## config.mk

```make
export PLATFORM = asap7
export DESIGN_NAME = hf_bus_decoder
export DESIGN_NICKNAME = d
export VERILOG_FILES = /design/src/rtl/hf_bus_decoder.sv
export SDC_FILE = /design/constraint.sdc
export NUM_CORES = 1
export LEC_CHECK = 0
export BUFFER_PORTS_ARGS = -buffer_cell BUFx2_ASAP7_75t_R
export CAP_MARGIN = 20
export CORE_ASPECT_RATIO = 2
export CORE_MARGIN = 2.5
export CORE_UTILIZATION = 44
export CORNER = TC
export DETAILED_ROUTE_END_ITERATION = 8
export HOLD_SLACK_MARGIN = 8.0
export PLACE_DENSITY = 0.83
export SETUP_SLACK_MARGIN = 15.0
export SYNTH_ARGS = -nofsm -noshare
export SYNTH_HDL_FRONTEND = slang
export SYNTH_SLANG_ARGS = --single-unit
```

## constraint.sdc

```tcl
# times in ps, capacitances in fF
create_clock -name clock -period 530 [get_ports clock]
set_input_delay 106 -clock clock [delete_from_list [all_inputs] [get_ports clock]]
set_output_delay 106 -clock clock [all_outputs]
set_load 10 [all_outputs]
```

## src/rtl/hf_bus_decoder.sv

```systemverilog
`timescale 1ns/1ps
// hf_bus_decoder: memory-map decoder and read-return mux between the HF-RISCV
// core and NSLV slaves. Address bits [31:28] pick the slave (lowest index wins
// on duplicate tags). Per-slave wait states stall the core, big-endian slaves
// get their byte lanes reversed, and unmapped accesses are reported.
//
// Core handshake: an access is offered by holding cpu_req_i with a stable
// address/we/wdata; it is accepted on the clock edge where a slave select is
// asserted and cpu_stall_o is low. Read data for an accepted access appears on
// cpu_rdata_o in the cycle after that edge. While in WAIT the latched slave
// stays selected regardless of what the core drives.
module hf_bus_decoder #(
  parameter int unsigned NSLV = 3,
  parameter logic [31:0] TAGS = 32'h0000_0E40,
  parameter logic [15:0] LAT  = 16'h0000,
  parameter logic [7:0]  SWAP = 8'h04
) (
  input  logic                 clock,
  input  logic                 reset,
  input  logic                 cpu_req_i,
  input  logic [31:0]          cpu_addr_i,
  input  logic [31:0]          cpu_wdata_i,
  input  logic [3:0]           cpu_we_i,
  output logic [31:0]          cpu_rdata_o,
  output logic                 cpu_stall_o,
  output logic [NSLV-1:0]      s_sel_o,
  output logic [31:0]          s_addr_o,
  output logic [31:0]          s_wdata_o,
  output logic [3:0]           s_we_o,
  input  logic [32*NSLV-1:0]   s_rdata_i,
  output logic                 err_o,
  output logic [31:0]          err_addr_o,
  output logic [7:0]           err_cnt_o,
  output logic [1:0]           dbg_state_o
);

  localparam int unsigned IW = (NSLV > 1) ? $clog2(NSLV) : 1;

  typedef enum logic [1:0] {
    S_IDLE = 2'd0,
    S_WAIT = 2'd1,
    S_ERR  = 2'd2
  } state_t;

  state_t          state_q, state_d;
  logic [1:0]      wcnt_q, wcnt_d;
  logic [IW-1:0]   wsel_q, wsel_d;
  logic [IW-1:0]   sel_q, sel_d;
  logic            valid_q, valid_d;
  logic [31:0]     err_addr_q, err_addr_d;
  logic [7:0]      err_cnt_q, err_cnt_d;

  logic            hit_any;
  logic [IW-1:0]   hit_idx;
  logic            act;
  logic [IW-1:0]   act_idx;
  logic            act_swap;
  logic            stall;
  logic            fire;
  logic [31:0]     rsel_word;
  logic            rsel_swap;

  function automatic logic [31:0] bswap(input logic [31:0] w);
    return {w[7:0], w[15:8], w[23:16], w[31:24]};
  endfunction

  function automatic logic [1:0] lat_of(input logic [IW-1:0] idx);
    logic [1:0] r;
    r = '0;
    for (int k = 0; k < NSLV; k++) begin
      if (idx == IW'(k)) r = LAT[2*k +: 2];
    end
    return r;
  endfunction

  // Address decode: scan from the top so the lowest matching index wins.
  always_comb begin
    hit_any = 1'b0;
    hit_idx = '0;
    for (int k = NSLV - 1; k >= 0; k--) begin
      if (cpu_req_i && (cpu_addr_i[31:28] == TAGS[4*k +: 4])) begin
        hit_any = 1'b1;
        hit_idx = IW'(k);
      end
    end
  end

  // Next-state logic: wait-state sequencing, error capture, read-return latch.
  always_comb begin
    state_d    = state_q;
    wcnt_d     = wcnt_q;
    wsel_d     = wsel_q;
    sel_d      = sel_q;
    valid_d    = valid_q;
    err_addr_d = err_addr_q;
    err_cnt_d  = err_cnt_q;
    act        = 1'b0;
    act_idx    = hit_idx;
    stall      = 1'b0;
    unique case (state_q)
      S_IDLE: begin
        if (hit_any) begin
          act = 1'b1;
          if (lat_of(hit_idx) != 2'd0) begin
            stall   = 1'b1;
            state_d = S_WAIT;
            wcnt_d  = lat_of(hit_idx) - 2'd1;
            wsel_d  = hit_idx;
          end
        end else if (cpu_req_i) begin
          state_d    = S_ERR;
          err_addr_d = cpu_addr_i;
          valid_d    = 1'b0;
          if (err_cnt_q != 8'hFF) err_cnt_d = err_cnt_q + 8'd1;
        end
      end
      S_WAIT: begin
        act     = 1'b1;
        act_idx = wsel_q;
        if (wcnt_q != 2'd0) begin
          stall  = 1'b1;
          wcnt_d = wcnt_q - 2'd1;
        end else begin
          state_d = S_IDLE;
        end
      end
      S_ERR: begin
        state_d = S_IDLE;
      end
      default: begin
        state_d = S_IDLE;
      end
    endcase
    fire = act && !stall;
    if (fire) begin
      sel_d   = act_idx;
      valid_d = 1'b1;
    end
  end

  // State registers with asynchronous active-high reset.
  always_ff @(posedge clock or posedge reset) begin
    if (reset) begin
      state_q    <= S_IDLE;
      wcnt_q     <= '0;
      wsel_q     <= '0;
      sel_q      <= '0;
      valid_q    <= 1'b0;
      err_addr_q <= '0;
      err_cnt_q  <= '0;
    end else begin
      state_q    <= state_d;
      wcnt_q     <= wcnt_d;
      wsel_q     <= wsel_d;
      sel_q      <= sel_d;
      valid_q    <= valid_d;
      err_addr_q <= err_addr_d;
      err_cnt_q  <= err_cnt_d;
    end
  end

  // Slave-side select and write lane swap; all memories enabled during reset.
  always_comb begin
    s_sel_o  = '0;
    act_swap = 1'b0;
    for (int k = 0; k < NSLV; k++) begin
      s_sel_o[k] = act && (act_idx == IW'(k));
      if (act && (act_idx == IW'(k))) act_swap = SWAP[k];
    end
    if (reset) s_sel_o = '1;
  end

  // Read-return mux for the last accepted access, swapped for big-endian slaves.
  always_comb begin
    rsel_word = '0;
    rsel_swap = 1'b0;
    for (int k = 0; k < NSLV; k++) begin
      if (sel_q == IW'(k)) begin
        rsel_word = s_rdata_i[32*k +: 32];
        rsel_swap = SWAP[k];
      end
    end
    if (!valid_q)       cpu_rdata_o = '0;
    else if (rsel_swap) cpu_rdata_o = bswap(rsel_word);
    else                cpu_rdata_o = rsel_word;
  end

  assign s_addr_o    = cpu_addr_i;
  assign s_wdata_o   = act_swap ? bswap(cpu_wdata_i) : cpu_wdata_i;
  assign s_we_o      = (fire && !reset) ? cpu_we_i : 4'h0;
  assign cpu_stall_o = stall && !reset;
  assign err_o       = (state_q == S_ERR);
  assign err_addr_o  = err_addr_q;
  assign err_cnt_o   = err_cnt_q;
  assign dbg_state_o = state_q;

endmodule

```

## asap7_excerpts/config.mk

```make
# Excerpt of asap7/config.mk
# A value set with ?= is a default, which the design's own settings replace.
export DONT_USE_CELLS          = *x1p*_ASAP7* *xp*_ASAP7*
export DONT_USE_CELLS          += SDF* ICG*
export IO_PLACER_H             ?= M4
export IO_PLACER_V             ?= M5
export PLACE_DENSITY ?= 0.60
export MIN_ROUTING_LAYER       ?= M2
export MIN_CLK_ROUTING_LAYER   ?= M4
export MAX_ROUTING_LAYER       ?= M7
```

## asap7_excerpts/tech.lef

```lef
# Excerpt of asap7/lef/asap7_tech_1x_201209.lef
LAYER M2
  TYPE ROUTING ;
  DIRECTION HORIZONTAL ;
  WIDTH 0.018 ;
  PITCH 0.045 0.036 ;
END M2
LAYER M3
  TYPE ROUTING ;
  DIRECTION VERTICAL ;
  PITCH 0.036 ;
  WIDTH 0.018 ;
END M3
LAYER M4
  TYPE ROUTING ;
  DIRECTION HORIZONTAL ;
  PITCH 0.048 ;
  WIDTH 0.024 ;
END M4
LAYER M5
  TYPE ROUTING ;
  DIRECTION VERTICAL ;
  PITCH 0.048 ;
  WIDTH 0.024 ;
END M5
LAYER M6
  TYPE ROUTING ;
  DIRECTION HORIZONTAL ;
  PITCH 0.064 ;
  WIDTH 0.032 ;
END M6
LAYER M7
  TYPE ROUTING ;
  DIRECTION VERTICAL ;
  PITCH 0.064 ;
  WIDTH 0.032 ;
  TYPE ROUTING ;
  DIRECTION VERTICAL ;
END M7
# Excerpt of asap7/lef/asap7sc7p5t_28_R_1x_220121a.lef
SITE asap7sc7p5t
  CLASS CORE ;
  SIZE 0.054 BY 0.270 ;
END asap7sc7p5t
```

## asap7_excerpts/setRC.tcl

```tcl
# Excerpt of asap7/setRC.tcl
# kohm/um and fF/um, for estimates until the routed wires are extracted.
set_layer_rc -layer M2 -resistance 4.62311E-02 -capacitance 1.84542E-01
set_layer_rc -layer M3 -resistance 3.63251E-02 -capacitance 1.53955E-01
set_layer_rc -layer M4 -resistance 2.03083E-02 -capacitance 1.89434E-01
set_layer_rc -layer M5 -resistance 1.93005E-02 -capacitance 1.71593E-01
set_layer_rc -layer M6 -resistance 1.18619E-02 -capacitance 1.76146E-01
set_layer_rc -layer M7 -resistance 1.25311E-02 -capacitance 1.47030E-01
set_wire_rc -signal -resistance 3.23151E-02 -capacitance 1.73323E-01
set_wire_rc -clock -resistance 5.13971E-02 -capacitance 1.44549E-01
```

## asap7_excerpts/cells.lib

```liberty
/* Parts of the Liberty data used for synthesis and timing (excerpt, values as in the source). It
   holds, for a selection of cell families, the type with the most total area after synthesis of the
   first run. It also covers part of the worst setup path after layout of the first run. Delay
   tables are given for some arcs of that path, cut to the rows and columns near its slews and
   loads. Of an arc's conditions, only those that set its delay on the path are kept. All files have
   the units and conditions of the first. Everything else is left out. */
/* asap7/lib/NLDM/asap7sc7p5t_AO_RVT_TT_nldm_211120.lib.gz */
library (asap7sc7p5t_AO_RVT_TT_nldm_211120) {
  delay_model : table_lookup;
  capacitive_load_unit (1,ff);
  leakage_power_unit : "1pW";
  time_unit : "1ps";
  voltage_unit : "1V";
  nom_temperature : 25;
  nom_voltage : 0.7;
  operating_conditions (PVT_0P7V_25C) {
    process : 1;
    temperature : 25;
    voltage : 0.7;
  }
  lu_table_template (delay_template_7x7_x1) {
    variable_1 : input_net_transition;
    variable_2 : total_output_net_capacitance;
  }
  cell (AO21x1_ASAP7_75t_R) {
    area : 0.08748;
    leakage_power () {
      value : 121.333;
    }
    pin (Y) {
      direction : output;
      function : "(A1 * A2) + (B)";
      max_capacitance : 46.08;
    }
    pin (A1) {
      direction : input;
      capacitance : 0.556025;
      rise_capacitance : 0.556025;
      fall_capacitance : 0.547479;
    }
    pin (A2) {
      direction : input;
      capacitance : 0.57002;
      rise_capacitance : 0.57002;
      fall_capacitance : 0.56961;
    }
    pin (B) {
      direction : input;
      capacitance : 0.570737;
      rise_capacitance : 0.56451;
      fall_capacitance : 0.570737;
    }
  }
  cell (AOI22x1_ASAP7_75t_R) {
    area : 0.1458;
    pin (Y) {
      direction : output;
      function : "(!A1 * !B1) + (!A1 * !B2) + (!A2 * !B1) + (!A2 * !B2)";
      max_capacitance : 46.08;
      timing () {
        related_pin : "A2";
        timing_sense : negative_unate;
        timing_type : combinational;
        when : "(A1 * !B1 * B2)";
        cell_fall (delay_template_7x7_x1) {
          index_1 ("80, 160, 320");
          index_2 ("0.72, 1.44");
          values ( \
            "20.0533, 24.929", \
            "25.8923, 32.2315", \
            "33.0142, 41.3382" \
          );
        }
      }
    }
    pin (A1) {
      direction : input;
      capacitance : 1.07125;
      rise_capacitance : 1.07125;
      fall_capacitance : 1.05369;
    }
    pin (A2) {
      direction : input;
      capacitance : 1.20547;
      rise_capacitance : 1.20541;
      fall_capacitance : 1.20547;
    }
    pin (B1) {
      direction : input;
      capacitance : 0.977455;
      rise_capacitance : 0.977455;
      fall_capacitance : 0.976512;
    }
    pin (B2) {
      direction : input;
      capacitance : 1.12135;
      rise_capacitance : 1.10734;
      fall_capacitance : 1.12135;
    }
  }
}
/* asap7/lib/NLDM/asap7sc7p5t_INVBUF_RVT_TT_nldm_220122.lib.gz */
library (asap7sc7p5t_INVBUF_RVT_TT_nldm_211120) {
  lu_table_template (delay_template_7x7_x1) {
    variable_1 : input_net_transition;
    variable_2 : total_output_net_capacitance;
  }
  cell (BUFx2_ASAP7_75t_R) {
    area : 0.0729;
    leakage_power () {
      value : 136.426;
    }
    pin (Y) {
      direction : output;
      function : "A";
      max_capacitance : 92.16;
      timing () {
        related_pin : "A";
        timing_sense : positive_unate;
        timing_type : combinational;
        cell_rise (delay_template_7x7_x1) {
          index_1 ("20, 40");
          index_2 ("5.76, 11.52, 23.04");
          values ( \
            "31.5351, 43.0399, 65.9169", \
            "37.1229, 48.6769, 71.4952" \
          );
        }
      }
    }
    pin (A) {
      direction : input;
      capacitance : 0.534279;
      rise_capacitance : 0.534279;
      fall_capacitance : 0.53423;
    }
  }
  cell (INVx1_ASAP7_75t_R) {
    area : 0.04374;
    pin (Y) {
      direction : output;
      function : "!A";
      max_capacitance : 46.08;
      timing () {
        related_pin : "A";
        timing_sense : negative_unate;
        timing_type : combinational;
        cell_fall (delay_template_7x7_x1) {
          index_1 ("40, 80");
          index_2 ("0.72, 1.44, 2.88");
          values ( \
            "13.269, 17.8226, 24.5832", \
            "17.3575, 23.7179, 33.1966" \
          );
        }
      }
    }
    pin (A) {
      direction : input;
      capacitance : 0.619928;
      rise_capacitance : 0.619928;
      fall_capacitance : 0.619647;
    }
  }
}
/* asap7/lib/NLDM/asap7sc7p5t_OA_RVT_TT_nldm_211120.lib.gz */
library (asap7sc7p5t_OA_RVT_TT_nldm_211120) {
  cell (OA21x2_ASAP7_75t_R) {
    area : 0.10206;
    leakage_power () {
      value : 177.822;
    }
    pin (Y) {
      direction : output;
      function : "(A1 * B) + (A2 * B)";
      max_capacitance : 92.16;
    }
    pin (A1) {
      direction : input;
      capacitance : 0.554684;
      rise_capacitance : 0.547145;
      fall_capacitance : 0.554684;
    }
    pin (A2) {
      direction : input;
      capacitance : 0.584891;
      rise_capacitance : 0.583924;
      fall_capacitance : 0.584891;
    }
    pin (B) {
      direction : input;
      capacitance : 0.572654;
      rise_capacitance : 0.572654;
      fall_capacitance : 0.565111;
    }
  }
}
/* asap7/lib/NLDM/asap7sc7p5t_SEQ_RVT_TT_nldm_220123.lib */
library (asap7sc7p5t_SEQ_RVT_TT_nldm_220123) {
  cell (DFFASRHQNx1_ASAP7_75t_R) {
    area : 0.37908;
    leakage_power () {
      value : 288.555;
    }
    pin (QN) {
      direction : output;
      function : "IQN";
      max_capacitance : 46.08;
    }
    pin (CLK) {
      direction : input;
      capacitance : 0.462899;
      rise_capacitance : 0.462899;
      fall_capacitance : 0.461096;
    }
    pin (D) {
      direction : input;
      capacitance : 0.561679;
      rise_capacitance : 0.561679;
      fall_capacitance : 0.558755;
    }
    pin (RESETN) {
      direction : input;
      capacitance : 0.73979;
      rise_capacitance : 0.73979;
      fall_capacitance : 0.737324;
    }
    pin (SETN) {
      direction : input;
      capacitance : 1.07945;
      rise_capacitance : 1.07724;
      fall_capacitance : 1.07945;
    }
    ff (IQN,IQNN) {
      clear : "!SETN";
      clocked_on : "CLK";
      next_state : "!D";
      preset : "!RESETN";
    }
  }
}
/* asap7/lib/NLDM/asap7sc7p5t_SIMPLE_RVT_TT_nldm_211120.lib.gz */
library (asap7sc7p5t_SIMPLE_RVT_TT_nldm_211120) {
  lu_table_template (delay_template_7x7_x1) {
    variable_1 : input_net_transition;
    variable_2 : total_output_net_capacitance;
  }
  cell (AND2x2_ASAP7_75t_R) {
    area : 0.08748;
    leakage_power () {
      value : 149.786;
    }
    pin (Y) {
      direction : output;
      function : "(A * B)";
      max_capacitance : 92.16;
    }
    pin (A) {
      direction : input;
      capacitance : 0.483326;
      rise_capacitance : 0.483326;
      fall_capacitance : 0.470103;
    }
    pin (B) {
      direction : input;
      capacitance : 0.526322;
      rise_capacitance : 0.526025;
      fall_capacitance : 0.526322;
    }
  }
  cell (NOR2x1_ASAP7_75t_R) {
    area : 0.08748;
    pin (Y) {
      direction : output;
      function : "(!A * !B)";
      max_capacitance : 46.08;
      timing () {
        related_pin : "B";
        timing_sense : negative_unate;
        timing_type : combinational;
        cell_rise (delay_template_7x7_x1) {
          index_1 ("10, 20, 40");
          index_2 ("0.72, 1.44");
          values ( \
            "9.71345, 12.7294", \
            "12.2779, 15.8252", \
            "15.6756, 20.4139" \
          );
        }
      }
    }
    pin (A) {
      direction : input;
      capacitance : 1.00136;
      rise_capacitance : 0.963743;
      fall_capacitance : 1.00136;
    }
    pin (B) {
      direction : input;
      capacitance : 1.01718;
      rise_capacitance : 1.01718;
      fall_capacitance : 1.01471;
    }
  }
}
```

# Use of the excerpt's cells after synthesis of the first run
[synth_cells_by_type]
columns = ["cell", "count", "area_um2"]
rows = [
  ["DFFASRHQNx1", 47, 17.817],
  ["AND2x2", 73, 6.386],
  ["AO21x1", 69, 6.036],
  ["AOI22x1", 34, 4.957],
  ["BUFx2", 55, 4.010],
  ["OA21x2", 34, 3.470],
  ["NOR2x1", 36, 3.149],
  ["INVx1", 50, 2.187],
  ["other types (21)", 95, 9.608],
  ["all cells", 493, 57.620],
]

# Cell delays on the worst setup path of the routed design of the first run
# With extracted wires. A load is pins plus wire; the timer also models wire resistance, so a delay can differ from the table's value at that load.
[layout_launch]
kind = "register -> output"
launch_clk_at_ps = 58.4
[layout_arcs]
columns = ["cell", "arc", "edge_in_out", "input_wire_delay_ps", "in_slew_ps", "fanout", "load_cap_fF", "cell_delay_ps"]
rows = [
  ["DFFASRHQNx1", "CLK->QN", "rise->rise", 0.0, 27.1, 1, 0.64, 57.8],
  ["BUFx3", "A->Y", "rise->rise", 0.0, 17.8, 33, 21.87, 43.1],
  ["INVx1", "A->Y", "rise->fall", 3.2, 75.8, 2, 1.70, 24.7],
  ["NOR2x1", "B->Y", "fall->rise", 0.1, 28.6, 1, 0.65, 13.3],
  ["BUFx3", "A->Y", "rise->rise", 0.0, 15.4, 32, 44.75, 66.6],
  ["AOI22x1", "A2->Y", "rise->fall", 22.5, 163.2, 1, 1.13, 29.7],
  ["NOR2x1", "B->Y", "fall->rise", 0.1, 39.7, 1, 0.79, 16.1],
  ["BUFx2", "A->Y", "rise->rise", 0.1, 24.0, 1, 10.41, 41.1],
]
[layout_path_end]
arrival_ps = 378.2
required_ps = 424.0
path_slack_ps = 45.8

==> flow_summary.ini, run 1 <==
[synthesis]
ys.warnings.count = 1
ys_seq_area_frac = 0.3092
synth-main-ff-cell = DFFASRHQNx1
syn_avg_cell_area_um2 = 0.1169
syn_area_um2 = 57.62
synth_cells = 493
yosys.area.top_type = DFFASRHQNx1
synth_top_area_frac = 0.3092
synthArstFlopShare = 1.000
synthTopCellsByArea = DFFASRHQNx1, AND2x2, AO21x1, AOI22x1, BUFx2
synth_common_cells = AND2x2, AO21x1, BUFx2, INVx1, DFFASRHQNx1
yosysMostFrequentCell = AND2x2
ys_types = 29
ys_ff_latch = 47

[die]
start_util = 0.4495
core_area_um2 = 128.2
die_x_um = 13.09
die_h_um = 21.18
rows = 59
die_area_um2 = 277.3
top_level_ports = 314

[critical_path]
slowest_stage = BUFx3
crit_path_max_fanout = 33
cp.arrival_ps = 378
endpoint_kind = output port
worstPathCellList = BUFx3, INVx1, NOR2x1, BUFx3, AOI22x1, NOR2x1, BUFx2
crit_type = flip-flop to output port
timing.rr.start = dbg_state_o[1]$_DFFE_PP0P_
cp_slowest_stage_delay_ps = 67
required_ps = 424
cp-start-kind = flip-flop
crit_start = sel_q[0]$_DFFE_PP0P_

[power_and_ir_drop]
total_leakage_power_nw = 62.32
ir_drop_uv = 1903
power.density_nw_per_um2 = 6630

[cts]
root_buffer = BUFx4
cts_tree = done
clk_path_buf_depth = 2
htreeDepth = 2
cts_post_setup_buffers_inserted = 0
worstSkewPairLatency_ps = 59
cts_buffers = 5
cts_resized = 0
path_clk_slew_ps = 27
cts.sink_count = 47
ctsHoldBuffers = 0

[status]
status = complete, no violations

[timing]
finalCritPeriodShare = 0.9136
setup_viol_count_final = 0
slew_headroom = 0.4892
worst-slew-pin-transition_ps = 163.5
min_period_ps = 484.2
slew_viol_final = 0
final.setup.tns_ps = 0
rsz0062_at_grt = no
skew_ps = 4.231
fmax_mhz = 2065
finalWorstSetupSlack_ps = 45.77
hold_viol_final = 0

[global_routing]
grt_max_degree = 40
grt_util_all_layers = 0.09521
grt_pass1_wl_mm = 3.301
grt_pass1_vias = 5724
gr-total-overflow = 0

[route]
drc = 0
routed_via_density = 6.393
dr_wl_m4_um = 487
dr.pass1.iters = 4
num_vias = 5875
drt_iter0_markers = 89
ant_nets = 0
wl_per_cell_um = 2.517
routed_wl_mm = 2.313
dr_wl_m3_um = 992
wirelength_m2_um = 595

[layout]
drive_gt1_frac = 0.5630
instances_no_fill = 919
area_growth_pct = 43.12
num_antenna_cells = 0
nNetsFinal = 967

[min_path]
hold_class = input port to asynchronous set/reset pin

[placement]
dp_slack_ps = 98.82
port_buffers = 313
place_inst = 911
dp_hpwl_mm = 1.998
place.gp.congestion = 0.5603

[flow_run]
maxCapViolations = 0
==> path summary, 6_finish.rpt <==
kind                                               to  slack (ps)  cells after the start
min                          err_cnt_o[5]$_DFFE_PP0P_          55                      2
max in group asynchronous  err_addr_o[27]$_DFFE_PP0P_         375                      3
min in group clock                valid_q$_DFFE_PP0P_          56                      1
max reg2reg                err_addr_o[23]$_DFFE_PP0P_         213                      4
min reg2reg                       valid_q$_DFFE_PP0P_          56                      1
max                                   cpu_rdata_o[23]          46                      7
==> stage by stage <==
stage | total power, mW | hold WS, ps | util | cell area (um^2)
floorplan | 0.4031 | 56.49 | - | 59.63
global placement | 0.4716 | 56.96 | 0.6346 | 81.34
detailed placement | 0.4752 | 57.86 | 0.6346 | 81.34
CTS | 0.5491 | 53.80 | 0.6434 | 82.46
global route | 0.5623 | 53.95 | 0.6434 | 82.46
finish | 0.5468 | 54.89 | 0.6434 | 82.46
==> placed cells by master, fill, tap and decap left out, types with 6 or more instances in the layout <==
cell / n
AO21x1: 69
AND2x2: 73
BUFx3: 10
OA21x2: 34
AOI22x1: 34
INVx1: 49
DFFASRHQNx1: 47
BUFx2: 313
TIEHIx1: 47
OR3x1: 38
NOR2x1: 36
OR2x2: 6
==> metal layers <==
layer / GRT usage / vias to the layer above
M7: 0 / -
M6: 0 / 0
M4: 0.07892 / 181
M1: - / 2172
M3: 0.1782 / 565
M2: 0.1574 / 2955
M5: 0.05871 / 2
==> layout make-up <==
cell class	count	area, um^2
Tap cell	118	3.441
Clock buffer	8	1.123
Timing Repair Buffer	323	23.69
Sequential cell	47	17.82
Tie cell	47	2.056
Fill cell	723	45.71
Inverter	51	2.260
Multi-Input combinational cell	325	32.08
==> registers in the layout, summed over array words and instances, names as in the netlist <==
| name | flops |
|---|---|
| wcnt_q | 2 |
| dbg_state_o | 2 |
| err_addr_o | 32 |
| err_cnt_o | 8 |
| valid_q | 1 |
| sel_q | 2 |
==> critical path: cells and delay by family (launching register included) <==
family	cells	cell delay [ps]
buf+inv	4	175
flops	1	58
compound gates	1	30
simple gates	2	29
==> logic make-up (layout without fill, tap and decap cells) <==
group                  Yosys count  after routing  synth area share
AND/OR/NAND/NOR                178            178            0.2821
AO/OA/AOI/OAI                  143            143            0.2632
buffers and inverters          120            382            0.1334
flip-flops                      47             47            0.3092
XOR/XNOR                         4              4           0.01139
other                            1             47         0.0007591
==> where the power goes <==
group / total, mW / internal, mW / switching (mW)
registers: 0.135 / 0.120 / 0.0150
clock network: 0.0746 / 0.0408 / 0.0339
logic: 0.337 / 0.108 / 0.230
Power figures use the tool's default switching activity.
==> run 2, diff against run 1 <==
ABC_AREA = 1   (was default)
==> flow_summary.ini, run 2 <==
[status]
status = complete, no violations

[die]
die_area_um2 = 273.4
die_x_um = 13.01
rows = 58
core_area_um2 = 124.3
start_util = 0.4540
die_h_um = 21.02
top_level_ports = 314

[placement]
port_buffers = 313
place.gp.congestion = 0.5741
dp_slack_ps = 80.35
post_dp_cell_area_um2 = 80.06
dp_hpwl_mm = 1.976
place_inst = 908

[layout]
largest_reg_flops = 32
finalInstanceArea_um2 = 81.08
drive_gt1_frac = 0.5025
final_core_util = 0.6522
final_common_cell = BUFx2
instances_no_fill = 916
num_antenna_cells = 0
final_cell_mix = BUFx2, INVx1, AO21x1
area_growth_pct = 43.66
nNetsFinal = 966

[critical_path]
crit_path_max_fanout = 27
endpoint_kind = output port
reg2reg_slack_ps = 214
path_buf_inv = 2
crit_family = flip-flops
cp.arrival_ps = 388
required_ps = 424
slowest_stage = DFFASRHQNx1
crit_type = flip-flop to output port
worstPathCellList = INVx2, NOR2x1, AO22x1, AO21x1, AND2x2, BUFx2
cp-start-kind = flip-flop
cp_slowest_stage_delay_ps = 93

[synthesis]
synthArstFlopShare = 1.000
synth_top_area_frac = 0.3157
ys_seq_area_frac = 0.3157
synth-main-ff-cell = DFFASRHQNx1
synth_xor_area_frac = 0.01705
syn_avg_cell_area_um2 = 0.1159
synth_common_cells = INVx1, AO21x1, NOR2x1, BUFx2, DFFASRHQNx1
yosys.area.top_type = DFFASRHQNx1
ys.warnings.count = 1
yosysMostFrequentCell = INVx1
ys_types = 26
syn_area_um2 = 56.44
synth_comb_area_leader = compound AO/OA/AOI/OAI gates
synthAdderAreaFrac = 0
synth_cells = 487
ys_ff_latch = 47
synth_compound_area_frac = 0.2707
synthSimpleGateAreaFrac = 0.2413
synthTopCellsByArea = DFFASRHQNx1, AO21x1, NOR2x1, AO22x1, BUFx2

[global_routing]
grt_util_all_layers = 0.09346
grt_max_degree = 67
gr-total-overflow = 0
grt_use_m4 = 0.09401
grtUsagem3 = 0.1674
grt_pass1_vias = 5293
grt_use_m2 = 0.1626
grt_busiest_layer = M3
grt_pass1_wl_mm = 3.153

[cts]
worstSkewPairLatency_ps = 58
root_buffer = BUFx4
ctsHoldBuffers = 0
cts_buffers = 5
htreeDepth = 2
path_clk_slew_ps = 26
cts_post_setup_buffers_inserted = 0
cts_tree = done
cts.sink_count = 47
clk_path_buf_depth = 2
cts_resized = 0

[flow_run]
maxCapViolations = 0

[timing]
rsz0062_at_grt = no
finalWorstSetupSlack_ps = 36.46
setup_viol_count_final = 0
min_period_ps = 493.5
worst-slew-pin-transition_ps = 204.2
slew_headroom = 0.3618
holdWs_ps = 59.87
finalCritPeriodShare = 0.9312
fmax_mhz = 2026
hold_viol_final = 0
slew_viol_final = 0
final.setup.tns_ps = 0
skew_ps = 3.732

[route]
dr.pass1.iters = 4
drt_iter0_markers = 103
wl_per_cell_um = 2.430
drc = 0
routed_wl_mm = 2.226
routed_via_density = 5.922
num_vias = 5425
ant_nets = 0

[power_and_ir_drop]
ir_drop_uv = 2230
finalPower_uw = 516.8
total_leakage_power_nw = 59.50
power.density_nw_per_um2 = 6374

[min_path]
hold_class = flip-flop to flip-flop
==> run 2: cell types whose count changed after synthesis, moves of 9 or more <==
cell / delta
AND2x2: -44
NOR2x1: +29
OA21x2: -13
AO21x2: +9
NAND2x1: +26
AOI22x1: -34
OR3x1: -37
AO22x1: +32
INVx1: +24
==> run 2: final timing paths <==
kind                                                  from                         end  depth (start not counted)
min in group asynchronous                            reset         valid_q$_DFFE_PP0P_                          3
worst min-delay path                 wcnt_q[1]$_DFFE_PP0P_       wcnt_q[1]$_DFFE_PP0P_                          1
max in group asynchronous                            reset  err_addr_o[26]$_DFFE_PP0P_                          3
worst min register to register       wcnt_q[1]$_DFFE_PP0P_       wcnt_q[1]$_DFFE_PP0P_                          1
worst max-delay path                  sel_q[0]$_DFFE_PP0P_              cpu_rdata_o[0]                          6
worst max register to register  dbg_state_o[1]$_DFFE_PP0P_  err_addr_o[20]$_DFFE_PP0P_                          5
==> run 2: per-layer routing <==
metal	share of wire	wire, um	vias up
M7	0	0	-
M3	0.40	887	508
M5	0.073	162	2
M6	0	0	0
M4	0.24	532	110
M1	-	-	2098
M2	0.29	644	2707
==> run 2: final cells by class <==
class,count,area (um^2)
inverters,78,3.485
clock buffers,7,0.8894
clock inverters,1,0.07290
fillers,696,43.23
well taps,116,3.383
tie cells,47,2.056
flip-flops and latches,47,17.82
repair buffers,319,23.46
multi-input cells,301,29.92
==> run 2: kinds of logic (layout without fill, tap and decap cells) <==
logic type,after synthesis,count (layout)
AOI/OAI and AO/OA,149,149
xor gates and xnor gates,6,6
buffers and inverters,138,405
DFF,47,47
other,1,47
and+or+nand+nor,146,146
==> run 2: power breakdown <==
part,total (mW),switching [mW],internal (mW)
sequential,0.126,0.0171,0.109
clock,0.0656,0.0335,0.0321
combinational,0.325,0.218,0.107
==> run 3, diff against run 2 <==
BUFFER_PORTS_ARGS = -buffer_cell BUFx4_ASAP7_75t_R   (was -buffer_cell BUFx2_ASAP7_75t_R)
==> flow_summary.ini, run 3 (synthesized netlist as in run 2, its figures left out) <==
[timing]
skew_ps = 3.719
finalCritPeriodShare = 0.9313
final.setup.tns_ps = 0
min_period_ps = 493.6
fmax_mhz = 2026
worst-slew-pin-transition_ps = 204.7
slew_viol_final = 0
holdWs_ps = 54.76
slew_headroom = 0.3602
hold_viol_final = 0
finalWorstSetupSlack_ps = 36.42
rsz0062_at_grt = no
setup_viol_count_final = 0

[layout]
final_common_cell = BUFx4
area_growth_pct = 59.80
largest_reg_flops = 32
final_core_util = 0.7255
instances_no_fill = 916
num_antenna_cells = 0
nNetsFinal = 966
final_cell_mix = BUFx4, INVx1, AO21x1
finalInstanceArea_um2 = 90.19
drive_gt1_frac = 0.5013
fillCellCount = 706

[die]
start_util = 0.4540
die_x_um = 13.01
die_area_um2 = 273.4
core_area_um2 = 124.3
die_h_um = 21.02
rows = 58
top_level_ports = 314

[route]
wirelength_m2_um = 648
routed_wl_mm = 2.310
drt_iter0_markers = 120
dr.pass1.iters = 6
top_layer = M5
wl_per_cell_um = 2.522
num_vias = 5447
dr_wl_m4_um = 565
ant_nets = 0
routed_via_density = 5.947
dr_wl_m3_um = 950
drc = 0

[critical_path]
crit_path_max_fanout = 27
endpoint_kind = output port
required_ps = 424
cp-start-kind = flip-flop
cp_slowest_stage_delay_ps = 90
worstPathCellList = INVx2, NOR2x1, AO22x1, AO21x1, AND2x2, BUFx4
slowest_stage = DFFASRHQNx1
crit_type = flip-flop to output port
cp.arrival_ps = 388

[global_routing]
grt_util_all_layers = 0.09814
grt_pass1_wl_mm = 3.268
grt_pass1_vias = 5336
grt_max_degree = 67
gr-total-overflow = 0

[cts]
root_buffer = BUFx4
cts_post_setup_buffers_inserted = 0
clk_path_buf_depth = 2
path_clk_slew_ps = 26
cts.sink_count = 47
cts_tree = done
cts_buffers = 5
cts_resized = 0
htreeDepth = 2
ctsHoldBuffers = 0
worstSkewPairLatency_ps = 58

[placement]
dp_slack_ps = 77.90
port_buffers = 313
place_inst = 908
place.gp.congestion = 0.5863
post_dp_cell_area_um2 = 89.24
dp_hpwl_mm = 2.066

[status]
status = complete, no violations

[power_and_ir_drop]
power.density_nw_per_um2 = 6108
ir_drop_uv = 2217
total_leakage_power_nw = 77.09
power_switching_uw = 269.2
combinationalPowerShare = 0.654
seqPwrFrac = 0.229
finalPower_uw = 550.9
power_frac_clock = 0.117
internal_power_uw = 281.6
netSwitchingFraction = 0.4887

[min_path]
hold_class = input port to asynchronous set/reset pin

[flow_run]
maxCapViolations = 0
run 3: final timing paths:
path | start | end | slack, ps | cells past startpoint
worst min-delay path | reset | sel_q[1]$_DFFE_PP0P_ | 55 | 2
max in group asynchronous | reset | err_addr_o[7]$_DFFE_PP0P_ | 381 | 3
worst min register to register | wcnt_q[1]$_DFFE_PP0P_ | wcnt_q[1]$_DFFE_PP0P_ | 60 | 1
min in group clock | wcnt_q[1]$_DFFE_PP0P_ | wcnt_q[1]$_DFFE_PP0P_ | 60 | 1
worst max-delay path | sel_q[0]$_DFFE_PP0P_ | cpu_rdata_o[0] | 36 | 6
worst max register to register | dbg_state_o[1]$_DFFE_PP0P_ | err_addr_o[17]$_DFFE_PP0P_ | 224 | 5
run 3: power by group through the flow:
stage	clock [mW]	combinational (mW)	sequential (mW)
floorplan	0	0.261	0.126
global placement	0	0.360	0.128
detailed placement	0	0.362	0.129
CTS	0.0653	0.363	0.126
global route	0.0683	0.372	0.127
finish	0.0643	0.360	0.126
run 3: layout make-up:
cell class              count  area [um^2]  area share
repair buffers            319        32.64      0.3619
multi-input cells         301        29.86      0.3311
flip-flops and latches     47        17.82      0.1975
inverters                  78        3.485     0.03864
well taps                 116        3.383     0.03750
tie cells                  47        2.056     0.02279
clock buffers               7       0.8602    0.009538
clock inverters             1      0.08748   0.0009699
run 3: metal layers:
metal / vias up / GRT usage
M7: - / 0
M4: 104 / 0.1043
M6: 0 / 0
M1: 2098 / -
M2: 2745 / 0.1666
M5: 0 / 0.03918
M3: 500 / 0.1791
run 3: worst max-delay path, delay by kind of cell, from the launching register on:
family	cells	cell delay (ps)
AND/OR/NAND/NOR	2	93
flip-flops	1	90
AO/OA/AOI/OAI	2	82
buffers and inverters	2	59
